--- src/rtl/uart_pkg.sv ---
`default_nettype none
// +--------------------------------------------------------------------------+
// | Package     : uart_pkg                                                   |
// | Description : Constants and helpers shared by the UART RX and TX paths:  |
// |               parity mode encodings, default character width and FIFO   |
// |               depth, and the occupancy-counter width function.           |
// | Revision    : 1.0 - initial release                                      |
// +--------------------------------------------------------------------------+
package uart_pkg;

    // Parity mode encodings
    localparam int PAR_EVEN = 0;
    localparam int PAR_ODD  = 1;

    // Default geometry
    localparam int UART_DATA_W   = 8;
    localparam int UART_RX_DEPTH = 4;

    // Width of an occupancy counter able to hold 0..depth inclusive.
    function automatic int count_w(input int depth);
        return $clog2(depth + 1);
    endfunction

endpackage
`default_nettype wire

--- src/rtl/uart_sync_fifo.sv ---
`default_nettype none
// +--------------------------------------------------------------------------+
// | Module      : uart_sync_fifo                                             |
// | Description : Single-clock FIFO with registered read port. A pop         |
// |               presents the head entry on o_rd_data one cycle later with  |
// |               a single-cycle o_rd_valid. A write is accepted when not    |
// |               full, or when full and a pop happens in the same cycle.    |
// |               Writing into an empty FIFO never falls through.            |
// | Ports       : clk, rst (async, active-high)                              |
// |               i_wr_en/i_wr_data   - push request and data                |
// |               i_rd_en             - pop request (ignored when empty)     |
// |               o_rd_data/o_rd_valid- last popped entry / update pulse     |
// |               o_count/o_full/o_empty - occupancy status                  |
// | Revision    : 1.0 - initial release                                      |
// +--------------------------------------------------------------------------+
module uart_sync_fifo
    import uart_pkg::*;
#(
    parameter int WIDTH = UART_DATA_W + 1,
    parameter int DEPTH = UART_RX_DEPTH
) (
    input  logic                      clk,
    input  logic                      rst,
    input  logic                      i_wr_en,
    input  logic [WIDTH-1:0]          i_wr_data,
    input  logic                      i_rd_en,
    output logic [WIDTH-1:0]          o_rd_data,
    output logic                      o_rd_valid,
    output logic [count_w(DEPTH)-1:0] o_count,
    output logic                      o_full,
    output logic                      o_empty
);

    localparam int c_PTR_W = $clog2(DEPTH);
    localparam int c_CNT_W = count_w(DEPTH);

    logic [WIDTH-1:0]   r_mem [DEPTH];
    logic [c_PTR_W-1:0] r_wptr;
    logic [c_PTR_W-1:0] r_rptr;
    logic [c_CNT_W-1:0] r_count;
    logic [WIDTH-1:0]   r_rd_data;
    logic               r_rd_valid;

    logic               w_full;
    logic               w_empty;
    logic               w_pop;
    logic               w_push;
    logic [c_CNT_W-1:0] w_count_nxt;

    assign w_full  = (r_count == c_CNT_W'(DEPTH));
    assign w_empty = (r_count == '0);
    assign w_pop   = i_rd_en & ~w_empty;
    // A simultaneous pop frees a slot, so a full FIFO still accepts the write.
    assign w_push  = i_wr_en & (~w_full | w_pop);

    always_comb begin
        w_count_nxt = r_count;
        if (w_push && !w_pop) begin
            w_count_nxt = r_count + c_CNT_W'(1);
        end else if (!w_push && w_pop) begin
            w_count_nxt = r_count - c_CNT_W'(1);
        end
    end

    always_ff @(posedge clk or posedge rst) begin
        if (rst) begin
            r_wptr     <= '0;
            r_rptr     <= '0;
            r_count    <= '0;
            r_rd_data  <= '0;
            r_rd_valid <= 1'b0;
        end else begin
            r_count    <= w_count_nxt;
            r_rd_valid <= w_pop;
            if (w_push) begin
                r_wptr <= r_wptr + c_PTR_W'(1);
            end
            if (w_pop) begin
                r_rptr    <= r_rptr + c_PTR_W'(1);
                r_rd_data <= r_mem[r_rptr];
            end
        end
    end

    // Storage carries no reset; its contents are only observed after a push.
    always_ff @(posedge clk) begin
        if (w_push) begin
            r_mem[r_wptr] <= i_wr_data;
        end
    end

    assign o_rd_data  = r_rd_data;
    assign o_rd_valid = r_rd_valid;
    assign o_count    = r_count;
    assign o_full     = w_full;
    assign o_empty    = w_empty;

endmodule
`default_nettype wire

--- src/rtl/uart_rx_shift_fifo.sv ---
`default_nettype none
// +--------------------------------------------------------------------------+
// | Module      : uart_rx_shift_fifo                                         |
// | Description : UART receive datapath. Deserialises Rx samples strobed by  |
// |               the bit-timing FSM into a DATA_W-bit word, checks parity,  |
// |               and queues {perr, word} in a DEPTH-entry FIFO.             |
// | Ports       : CLOCK, reset (async, active-high)                          |
// |               Rx, shift, parity_sample, load_buffer - from the bit FSM   |
// |               Rd_en, clr_ovrflw                     - from the core      |
// |               rx_data_out, rx_perr, rd_valid        - popped word        |
// |               d_valid, fifo_count, overflow         - FIFO status        |
// | Revision    : 1.0 - initial release                                      |
// +--------------------------------------------------------------------------+
module uart_rx_shift_fifo
    import uart_pkg::*;
#(
    parameter int DATA_W     = UART_DATA_W,
    parameter int DEPTH      = UART_RX_DEPTH,
    parameter int LSB_FIRST  = 1,
    parameter int PARITY_EN  = 0,
    parameter int PARITY_ODD = PAR_EVEN
) (
    input  logic                      CLOCK,
    input  logic                      reset,
    input  logic                      Rx,
    input  logic                      shift,
    input  logic                      parity_sample,
    input  logic                      load_buffer,
    input  logic                      Rd_en,
    input  logic                      clr_ovrflw,
    output logic [DATA_W-1:0]         rx_data_out,
    output logic                      rx_perr,
    output logic                      rd_valid,
    output logic                      d_valid,
    output logic [count_w(DEPTH)-1:0] fifo_count,
    output logic                      overflow
);

    logic [DATA_W-1:0] r_sreg;
    logic              r_par_bit;
    logic              r_overflow;

    logic [DATA_W-1:0] w_sreg_shifted;
    logic              w_perr;
    logic              w_full;
    logic              w_empty;
    logic              w_ovf_set;
    logic [DATA_W:0]   w_rd_entry;

    if (LSB_FIRST != 0) begin : g_lsb_first
        assign w_sreg_shifted = {Rx, r_sreg[DATA_W-1:1]};
    end else begin : g_msb_first
        assign w_sreg_shifted = {r_sreg[DATA_W-2:0], Rx};
    end

    // The pushed value is the register contents before any same-cycle shift,
    // so the FSM may overlap the next frame's first shift with load_buffer.
    assign w_perr = (PARITY_EN != 0) &&
                    (((^r_sreg) ^ r_par_bit) != 1'(PARITY_ODD));

    // When full, any Rd_en is a real pop (full implies non-empty), which
    // makes room for the incoming word.
    assign w_ovf_set = load_buffer & w_full & ~Rd_en;

    always_ff @(posedge CLOCK or posedge reset) begin
        if (reset) begin
            r_sreg     <= '0;
            r_par_bit  <= 1'b0;
            r_overflow <= 1'b0;
        end else begin
            if (shift) begin
                r_sreg <= w_sreg_shifted;
            end
            if (parity_sample) begin
                r_par_bit <= Rx;
            end
            // Set has priority over clear so a drop is never lost.
            if (w_ovf_set) begin
                r_overflow <= 1'b1;
            end else if (clr_ovrflw) begin
                r_overflow <= 1'b0;
            end
        end
    end

    uart_sync_fifo #(
        .WIDTH (DATA_W + 1),
        .DEPTH (DEPTH)
    ) u_fifo (
        .clk        (CLOCK),
        .rst        (reset),
        .i_wr_en    (load_buffer),
        .i_wr_data  ({w_perr, r_sreg}),
        .i_rd_en    (Rd_en),
        .o_rd_data  (w_rd_entry),
        .o_rd_valid (rd_valid),
        .o_count    (fifo_count),
        .o_full     (w_full),
        .o_empty    (w_empty)
    );

    assign rx_data_out = w_rd_entry[DATA_W-1:0];
    assign rx_perr     = w_rd_entry[DATA_W];
    assign d_valid     = ~w_empty;
    assign overflow    = r_overflow;

endmodule
`default_nettype wire

--- config.mk ---
export PLATFORM = ihp-sg13g2
export DESIGN_NAME = uart_rx_shift_fifo
export DESIGN_NICKNAME = d
export VERILOG_FILES = /design/src/rtl/uart_pkg.sv /design/src/rtl/uart_sync_fifo.sv /design/src/rtl/uart_rx_shift_fifo.sv
export SDC_FILE = /design/constraint.sdc
export NUM_CORES = 1
export LEC_CHECK = 0
export ABC_CLOCK_PERIOD_IN_PS = 1100
export BUFFER_PORTS_ARGS = -buffer_cell sg13g2_buf_2
export CAP_MARGIN = 25
export CORE_ASPECT_RATIO = 1.4
export CORE_MARGIN = 20
export CORE_UTILIZATION = 33
export CTS_CLUSTER_DIAMETER = 30
export DETAILED_ROUTE_END_ITERATION = 7
export GPL_ROUTABILITY_DRIVEN = 0
export PLACE_DENSITY = 0.6
export SETUP_SLACK_MARGIN = 0.2
export SLEW_MARGIN = 20
export SYNTH_ARGS = -nofsm -noshare
export SYNTH_HDL_FRONTEND = slang
export SYNTH_SLANG_ARGS = --single-unit
--- constraint.sdc ---
create_clock -name CLOCK -period 1.1 [get_ports CLOCK]
set_input_delay 0.275 -clock CLOCK [delete_from_list [all_inputs] [get_ports CLOCK]]
set_output_delay 0.275 -clock CLOCK [all_outputs]
set_load 0.1 [all_outputs]
==> results of run 1 <==
==> flip-flops by register name, indices dropped and copies added, names as in the netlist <==
| register | cells |
|---|---|
| overflow | 1 |
| u_fifo.r_wptr | 2 |
| u_fifo.r_mem | 32 |
| u_fifo.o_count | 3 |
| u_fifo.o_rd_valid | 1 |
| r_sreg | 8 |
| u_fifo.r_rptr | 2 |
| u_fifo.o_rd_data | 8 |
==> cells in the final DEF, fill, tap and decap left out, types with 2 or more instances in the layout <==
master / netlist / final
nor2b_2: 0 / 2
dfrbpq_2: 0 / 12
inv_1: 8 / 13
dfrbpq_1: 57 / 45
mux2_1: 48 / 48
buf_16: 0 / 13
nor3_1: 4 / 2
buf_1: 4 / 20
tiehi: 1 / 32
or2_1: 2 / 2
nand3b_1: 2 / 2
a21oi_1: 2 / 2
inv_2: 0 / 2
nor3_2: 3 / 5
buf_8: 0 / 31
mux4_1: 8 / 8
nand2_1: 2 / 2
o21ai_1: 4 / 4
buf_2: 1 / 15
nor2_1: 3 / 2
xor2_1: 2 / 2
nand2b_1: 3 / 3
xnor2_1: 3 / 3
==> path summary, 6_finish.rpt <==
check                                        from                 end  slack, ns  cells past startpoint
worst max-delay path            u_fifo.o_count[0]             d_valid      -0.05                      4
worst min-delay path                           Rx           r_sreg[7]       0.14                      2
worst max register to register  u_fifo.o_count[2]  u_fifo.r_mem[1][3]       0.05                      7
worst min register to register   u_fifo.r_wptr[0]    u_fifo.r_wptr[0]       0.30                      1
max in group asynchronous                   reset   u_fifo.o_count[2]       0.68                      3
min in group asynchronous                   reset           r_sreg[3]       0.22                      2
==> timing repair <==
item | in CTS | in global routing
setup buffers | 21 | 3
pin swaps | 2 | 6
resized for setup | 72 | 7
endpoints found under the setup margin | 57 | 54
==> worst max-delay path, cell delays in order, from the launching register on <==
cell and delay [ns]:
dfrbpq_2 0.19, buf_8 0.07, nor3_2 0.11, inv_2 0.07, buf_16 0.10
==> layer usage <==
| metal | part of all wire, % | wire (µm) | track usage [%] |
|---|---|---|---|
| Metal4 | 0.43 | 30 | 0 |
| Metal5 | 0 | 0 | 0 |
| Metal2 | 60 | 4212 | 11.75 |
| Metal3 | 40 | 2814 | 6.156 |
==> where the power goes <==
group / total [mW] / internal (mW) / switching (mW)
logic: 3.91 / 2.32 / 1.59
registers: 4.60 / 4.16 / 0.440
clock network: 1.71 / 1.11 / 0.601
total: 10.2 / 7.60 / 2.63
==> kinds of logic (layout without fill, tap and decap cells) <==
logic type	Yosys count	count (layout)	synth area share [%]
simple gates	24	24	5.396
buf+inv	15	95	2.475
flops	57	57	62.43
other cells	2	33	0.3245
xor+xnor	5	5	1.623
compound gates	7	7	1.460
mux	56	56	26.29
==> stage by stage <==
step           hold WS [ns]  area, µm²  total power, mW
2_1_floorplan        0.2803       4714            6.635
3_3_place_gp         0.2970       5051            7.287
3_5_place_dp         0.3016       5051            7.317
4_1_cts              0.1288       6274            10.22
5_1_grt              0.1125       6336            10.64
6_report             0.1384       6336            10.23
==> cell type report <==
class / instances / area share (%)
Timing Repair Buffer: 63 / 19.33
Sequential cell: 57 / 44.42
Inverter: 8 / 0.7446
Clock buffer: 17 / 6.186
Tie cell: 33 / 3.780
Clock inverter: 7 / 0.6014
Multi-Input combinational cell: 92 / 24.94
==> run metrics, run 1 <==
DR iter-0 viols 47; drt drc 0; share of cells above drive strength 1 between 20% and 30%; relative slew slack just over 90%; CTS Buf Count 17; outcome finished, violations left; WL per Instance 25.47 µm; Power Dens Cells approximately 1600 mW/mm²; io pins 23; CP max FO 2; Clock Root Buffer buf_4; DP Wirelength about 4600 µm; clk buf depth 2; fillers 704; Fin Setup TNS -0.05553 ns; top cell type's share of synthesized area 62.43%; Die H between 150 and 200 µm; CP Capture Type primary output; vias in the first global route approximately 1600; Multi-input gate area 0.001580 mm²; Pre-antenna DRT Iters 4; most common cell in the synthesized netlist dfrbpq_1; pin count of the biggest net entering global routing 17; Setup violations, final 2; Worst-Margin Slew 0.1897 ns; Starting Density about 35%; max-cap violations 0; antenna viol nets, final 0; mapped cell area about 0.0045 mm²; Gate Count Post-Synth between 150 and 200; Via density between 5 and 6; min-delay worst type input pin to flip-flop; Yosys warning total 1; Core Area between 0.01 and 0.015 mm²; crit path kind flip-flop to primary output; fmax around 0.87 GHz; Synth Register Bits between 50 and 60; predominant post-synthesis flop cell dfrbpq_1; Post-synth top cells dfrbpq_1 (57), mux2_1 (48), inv_1 (8), mux4_1 (8); nets 280; failing checks max-fanout violations, negative setup slack; ANT cells 0; global route overflow 0; pre-CTS setup slack -0.1898 ns; TritonCTS clock tree done; Clock Sinks 57; Die Wd between 100 and 150 µm; area leader, netlist dfrbpq_1; routed vias about 1500; Hold Buf Count CTS 0; Rows 35; initial antenna violation count 0; WP data required 0.82 ns; post-synth cell types 24; FF/Latch Area 0.002814 mm²; largest cells by area after synthesis dfrbpq_1 (62%), mux2_1 (19%), mux4_1 (6.8%), nor3_2 (1.1%), inv_1 (0.97%); tap cells 0; PortBufs 20; Syn-to-layout area delta 41.66%; Final Worst Setup Slack -0.04852 ns; Worst-path clk slew 0.03 ns; Setup Skew between 0.003 and 0.004 ns; Max Slew Vio Count 0; Final Critical Period about 1.1 ns; DRT Wirelength between 7000 and 8000 µm; # H-tree levels 4; RSZ-0062 raised after global routing yes; register area share after synthesis roughly 62%; Post-Place Cells around 230; Worst setup SP type flip-flop; Die ar. around 0.025 mm²; final core occ between 40 and 50%; CP arrival 0.87 ns; max-fanout violation count 1; Fin. Hold Viols 0; syn_area_per_cell between 20 and 30 µm²; VDD IR max between 7000 and 8000 µV; total track usage 4.288%; fin cells 277; first-pass GRT wire length ~11000 µm; worst skew pair latency roughly 0.33 ns; crit share post-route 104.4%; static leakage 474.3 nW
Note: power is estimated with default switching activity, not from simulation.
==> inputs of run 2 (changes only) <==
--- a/config.mk
+++ b/config.mk
@@ -16,6 +16,7 @@
 export GPL_ROUTABILITY_DRIVEN = 0
 export PLACE_DENSITY = 0.6
 export SETUP_SLACK_MARGIN = 0.2
+export SKIP_LAST_GASP = 1
 export SLEW_MARGIN = 20
 export SYNTH_ARGS = -nofsm -noshare
 export SYNTH_HDL_FRONTEND = slang
==> run metrics, run 2 (synthesis gave the netlist of run 1 again) <==
Setup violations, final 2 (unchanged); DP Wirelength 4564 µm (unchanged); Max Slew Vio Count 0 (unchanged); CTS Buf Count 17 (unchanged); failing checks max-fanout violations, negative setup slack; crit share post-route 104.4% (about the same); WL per Instance 25.46 µm (about the same); Syn-to-layout area delta 41.62% (about the same); # H-tree levels 4 (unchanged); min-delay worst type input pin to flip-flop; first-pass GRT wire length 10920 µm (unchanged); Pwr Total 10.23 mW (about the same); VDD IR max 7845 µV (about the same); Core Area 0.01295 mm² (unchanged); critical path's largest stage delay 0.19 ns (about the same); DRT Metal2 WL 4204 µm (-0.19%); Die ar. 0.02460 mm² (unchanged); Seq pwr share 45.0% (about the same); Rows 35 (unchanged); Worst-Margin Slew 0.1897 ns (-0.0000002384 ns); max-cap violations 0 (unchanged); Pre-antenna DRT Iters 4 (unchanged); DR iter-0 viols 44 (-6.4%); CP arrival 0.87 ns (about the same); pin count of the biggest net entering global routing 17 (unchanged); largest reg by FF count u_fifo.r_mem; Switching Share 25.74% (about the same); Final Critical Period 1.149 ns (+0.00001030 ns); Worst setup SP type flip-flop; drt drc 0 (unchanged); fmax 0.8707 GHz (about the same); WP data required 0.82 ns (about the same); initial antenna violation count 0 (unchanged); total track usage 4.288% (unchanged); outcome finished, violations left; final core occ 48.89% (about the same); Reg2Reg Launch Point u_fifo.o_count[2]; routed vias 1492 (+0.34%); DRT Wirelength 7052 µm (about the same); internal power 7.595 mW (about the same); Die H 177.7 µm (unchanged); Final Worst Setup Slack -0.04853 ns (-0.00001030 ns); static leakage 474.3 nW (about the same); share of cells above drive strength 1 29.24% (-0.36 points); commonest non-fill, non-tap cell in the layout mux2_1; clock share of power 16.8% (about the same); worst skew pair latency 0.33 ns (about the same); clk buf depth 2 (unchanged); Die Wd 138.4 µm (unchanged); tap cells 0 (unchanged); CP delay by family, top buffers and inverters; Critical R2R Capture u_fifo.r_mem[1][3]; Clock Root Buffer buf_4; max reg flops 32 (unchanged); TritonCTS clock tree done; worst hold stages 2 (unchanged); Hold EP r_sreg[7]; CP max FO 2 (unchanged); critical path's slowest cell dfrbpq_2; nets 280 (unchanged); Psw 2.633 mW (about the same); ANT cells 0 (unchanged); hold_sp Rx; Starting Density 34.52% (unchanged); combinational share of power 38.2% (about the same); fillers 705 (+0.14%); Fin. Hold Viols 0 (unchanged); CP Buf/Inv Count 3 (unchanged); Worst-path clk slew 0.03 ns (about the same); max-fanout violation count 1 (unchanged); Metal4 wire len 30 µm (unchanged); worst path cell trace buf_8 -> nor3_2 -> inv_2 -> buf_16; global route overflow 0 (unchanged); FF-to-FF setup slack 0.06 ns (about the same); Setup Skew 0.003210 ns (-0.000005720 ns); relative slew slack 92.44% (unchanged); Via density 5.386 (+0.34%); worst r2r path cells 7 (unchanged); CP Capture Type primary output; Power Dens Cells 1615 mW/mm² (about the same); vias in the first global route 1639 (unchanged); PortBufs 20 (unchanged); crit path kind flip-flop to primary output; commonest cells after routing, fill and taps aside mux2_1 (48), dfrbpq_1 (45), tiehi (32); io pins 23 (unchanged); Clock Sinks 57 (unchanged); top routing layer in use Metal4; RSZ-0062 raised after global routing yes; Metal3 WL 2817 µm (+0.11%); antenna viol nets, final 0 (unchanged)
==> run 2: final cells by class <==
class                   instances  area (µm²)  area share, %
tie cells                      33       239.5          3.781
clock buffers                  17       391.9          6.187
clock inverters                 7       38.10         0.6015
repair buffers                 63        1223          19.31
flip-flops and latches         57        2814          44.43
multi-input cells              92        1580          24.95
inverters                       8       47.17         0.7448
==> run 2: metrics by stage <==
step / setup slack, ns / cell area (µm²) / hold WS [ns] / TNS (ns) / std cells
2_1_floorplan: -0.1204 / 4714 / 0.2803 / -3.459 / 197
3_3_place_gp: -0.1675 / 5051 / 0.2970 / -3.203 / 229
3_5_place_dp: -0.1898 / 5051 / 0.3016 / -3.870 / 229
4_1_cts: -0.03567 / 6274 / 0.1288 / -0.03567 / 274
5_1_grt: -0.09959 / 6334 / 0.1125 / -0.7134 / 277
6_report: -0.04853 / 6334 / 0.1384 / -0.05586 / 277
==> run 2: repair_timing <==
| item | in CTS | in global routing |
|---|---|---|
| cloned | 0 | 0 |
| resized for setup | 72 | 6 |
| pin swaps | 2 | 4 |
| hold buffers | 0 | 0 |
| setup buffers | 21 | 3 |
| setup endpoints to repair | 57 | 54 |
==> run 2: power by group through the flow <==
stage	Clock [mW]	Sequential [mW]	Combinational (mW)
final	1.71	4.60	3.91
after global routing	1.83	4.69	4.11
after CTS	1.75	4.62	3.86
after detailed placement	0	4.53	2.78
after global placement	0	4.52	2.76
after floorplan	0	5.14	1.49
==> run 2: worst max path at each step <==
stage / depth (start not counted) / slack [ns] / endpoint / from
global route: 4 / -0.1 / d_valid / u_fifo.o_count[1]
global placement: 5 / -0.17 / u_fifo.r_mem[3][1] / Rd_en
floorplan: 5 / -0.12 / u_fifo.r_mem[1][1] / u_fifo.o_count[1]
finish: 4 / -0.05 / d_valid / u_fifo.o_count[0]
CTS: 4 / -0.04 / d_valid / u_fifo.o_count[1]
detailed placement: 5 / -0.19 / u_fifo.r_mem[3][4] / Rd_en
==> run 2: worst register-to-register path, delay by kind of cell, from the launching register on <==
family          cells  stage delay (ns)
flops               1             0.19
compound gates      1             0.16
buf+inv             3             0.31
mux                 1             0.14
simple gates        2             0.12
==> run 2: layer usage <==
layer,track usage (%),vias to the layer above
Metal3,6.156,8
Metal2,11.75,651
Metal4,0,0
Metal5,0,-
Metal1,-,833
==> inputs of run 3 (changes only) <==
--- a/config.mk
+++ b/config.mk
@@ -5,7 +5,7 @@
 export SDC_FILE = /design/constraint.sdc
 export NUM_CORES = 1
 export LEC_CHECK = 0
-export ABC_CLOCK_PERIOD_IN_PS = 1100
+export ABC_CLOCK_PERIOD_IN_PS = 1250
 export BUFFER_PORTS_ARGS = -buffer_cell sg13g2_buf_2
 export CAP_MARGIN = 25
 export CORE_ASPECT_RATIO = 1.4
@@ -14,7 +14,7 @@
 export CTS_CLUSTER_DIAMETER = 30
 export DETAILED_ROUTE_END_ITERATION = 7
 export GPL_ROUTABILITY_DRIVEN = 0
-export PLACE_DENSITY = 0.6
+export PLACE_DENSITY = 0.59
 export SETUP_SLACK_MARGIN = 0.2
 export SKIP_LAST_GASP = 1
 export SLEW_MARGIN = 20
==> constraint.sdc (replaced) <==
create_clock -name CLOCK -period 1.25 [get_ports CLOCK]
set_input_delay 0.3125 -clock CLOCK [delete_from_list [all_inputs] [get_ports CLOCK]]
set_output_delay 0.3125 -clock CLOCK [all_outputs]
set_load 0.1 [all_outputs]
==> run metrics, run 3 (synthesis gave the netlist of run 1 again) <==
worst path cell trace buf_8 -> nor3_2 -> inv_2 -> buf_16; Die ar. 0.02460 mm² (unchanged); commonest non-fill, non-tap cell in the layout dfrbpq_1; ANT cells 0 (unchanged); CTS Buf Count 17 (unchanged); clk buf depth 2 (unchanged); CP delay by family, top buffers and inverters; Max Slew Vio Count 0 (unchanged); Final Critical Period ~1.2 ns; pin count of the biggest net entering global routing 17 (unchanged); Pwr Total 8.441 mW (-17%); critical path's largest stage delay 0.19 ns (about the same); Rows 35 (unchanged); routed vias 1468 (-1.6%); critical path's slowest cell dfrbpq_2; fmax 0.8533 GHz; fin area 0.005904 mm² (-6.8%); Setup violations, final 0 (-2); nets 271 (-3.2%); max reg flops 32 (unchanged); Core Area 0.01295 mm² (unchanged); worst skew pair latency 0.33 ns (about the same); Syn-to-layout area delta 32.01%; FF-to-FF setup slack 0.14 ns (+0.08 ns); commonest cells after routing, fill and taps aside dfrbpq_1 (54), mux2_1 (48), tiehi (32); # H-tree levels 4 (unchanged); CP Capture Type primary output; vias in the first global route 1599 (-2.4%); WL per Instance 26.47 µm (+4.0%); relative slew slack 90.83% (-1.6 points); CP arrival 0.86 ns (about the same); RSZ-0062 raised after global routing yes; Final Hold Slack 0.1762 ns (+0.03775 ns); Pre-antenna DRT Iters 4 (unchanged); max-cap violations 0 (unchanged); CP max FO 5 (+3); io pins 23 (unchanged); tap cells 0 (unchanged); crit path kind flip-flop to primary output; Die Wd 138.4 µm (unchanged); DR iter-0 viols 85 (+93%); Worst-Margin Slew 0.2300 ns (+0.04031 ns); CP Buf/Inv Count 3 (unchanged); Clock Sinks 57 (unchanged); Starting Density 34.52% (unchanged); Die H 177.7 µm (unchanged); Worst-path clk slew 0.03 ns (about the same); Fin. Hold Viols 0 (unchanged); initial antenna violation count 0 (unchanged); WP data required 0.94 ns (+0.12 ns); first-pass GRT wire length 10890 µm (-0.20%); failing checks max-fanout violations; Post-DP Area 0.005026 mm² (-0.50%); crit share post-route a little over nine tenths; drt drc 0 (unchanged); Worst setup SP type flip-flop; Clock Root Buffer buf_4; Via density 5.478 (+1.7%); static leakage 487.3 nW (+2.7%); max-fanout violation count 1 (unchanged); min-delay worst type input pin to flip-flop; TritonCTS clock tree done; outcome finished, violations left; largest reg by FF count u_fifo.r_mem; DP Wirelength 4685 µm (+2.6%); total track usage 4.219% (-0.070 points); VDD IR max 6707 µV (-15%); antenna viol nets, final 0 (unchanged); Setup Skew 0.006239 ns (+0.003029 ns); PortBufs 20 (unchanged); DRT Wirelength 7095 µm (+0.61%); Hold Buf Count CTS 0 (unchanged); share of cells above drive strength 1 22.01% (-7.2 points); global route overflow 0 (unchanged); Power Dens Cells 1430 mW/mm² (-11%)
run 3: changes by cell type in the layout (fill, tap and decap cells not counted), moves of 2 or more:
cell,delta
nor2b_2,-2
dfrbpq_2,-9
nor2b_1,+2
buf_2,-3
buf_16,-9
dfrbpq_1,+9
buf_4,+5
run 3: where the power goes:
group          internal, mW  total (mW)  switching, mW
registers              3.64        4.03          0.388
logic                  1.60        2.91           1.31
clock network         0.977        1.50          0.527
run 3: final cells by class:
cell class / instances / area [µm²]
clock buffers: 17 / 391.9
clock inverters: 7 / 38.10
fillers: 738 / 7051
inverters: 8 / 45.36
multi-input cells: 92 / 1562
flip-flops and latches: 57 / 2798
tie cells: 33 / 239.5
repair buffers: 54 / 829.2
run 3: per-layer routing:
layer	global-route usage (%)	vias to the layer above	wire [µm]
Metal3	6.241	17	2845
Metal2	11.31	638	4055
Metal5	0	-	0
Metal4	0	0	194
Metal1	-	813	-
run 3: repair_timing:
action                     4_1_cts  5_1_grt
gates resized for setup         26       15
setup buffers                    5        8
pin swaps                        3        4
setup endpoints to repair       43       32
gates cloned                     0        0
run 3: final timing paths:
check	start	endpoint	depth (start not counted)
worst max-delay path	u_fifo.o_count[1]	d_valid	4
worst min-delay path	Rx	r_sreg[7]	2
worst max register to register	u_fifo.o_count[0]	u_fifo.r_mem[0][6]	7
worst min register to register	u_fifo.r_wptr[0]	u_fifo.r_wptr[0]	1
max in group asynchronous	reset	u_fifo.r_rptr[0]	3
min in group asynchronous	reset	u_fifo.o_rd_data[2]	2
run 3: per-stage QoR:
step,cells,util [%],setup TNS (ns),setup WS [ns]
detailed placement,231,38.80,-3.166,-0.1740
global route,268,45.57,0,0.01980
finish,268,45.57,0,0.07806
global placement,231,38.80,-2.809,-0.1640
CTS,260,44.08,0,0.04140
floorplan,197,-,0,0.02962
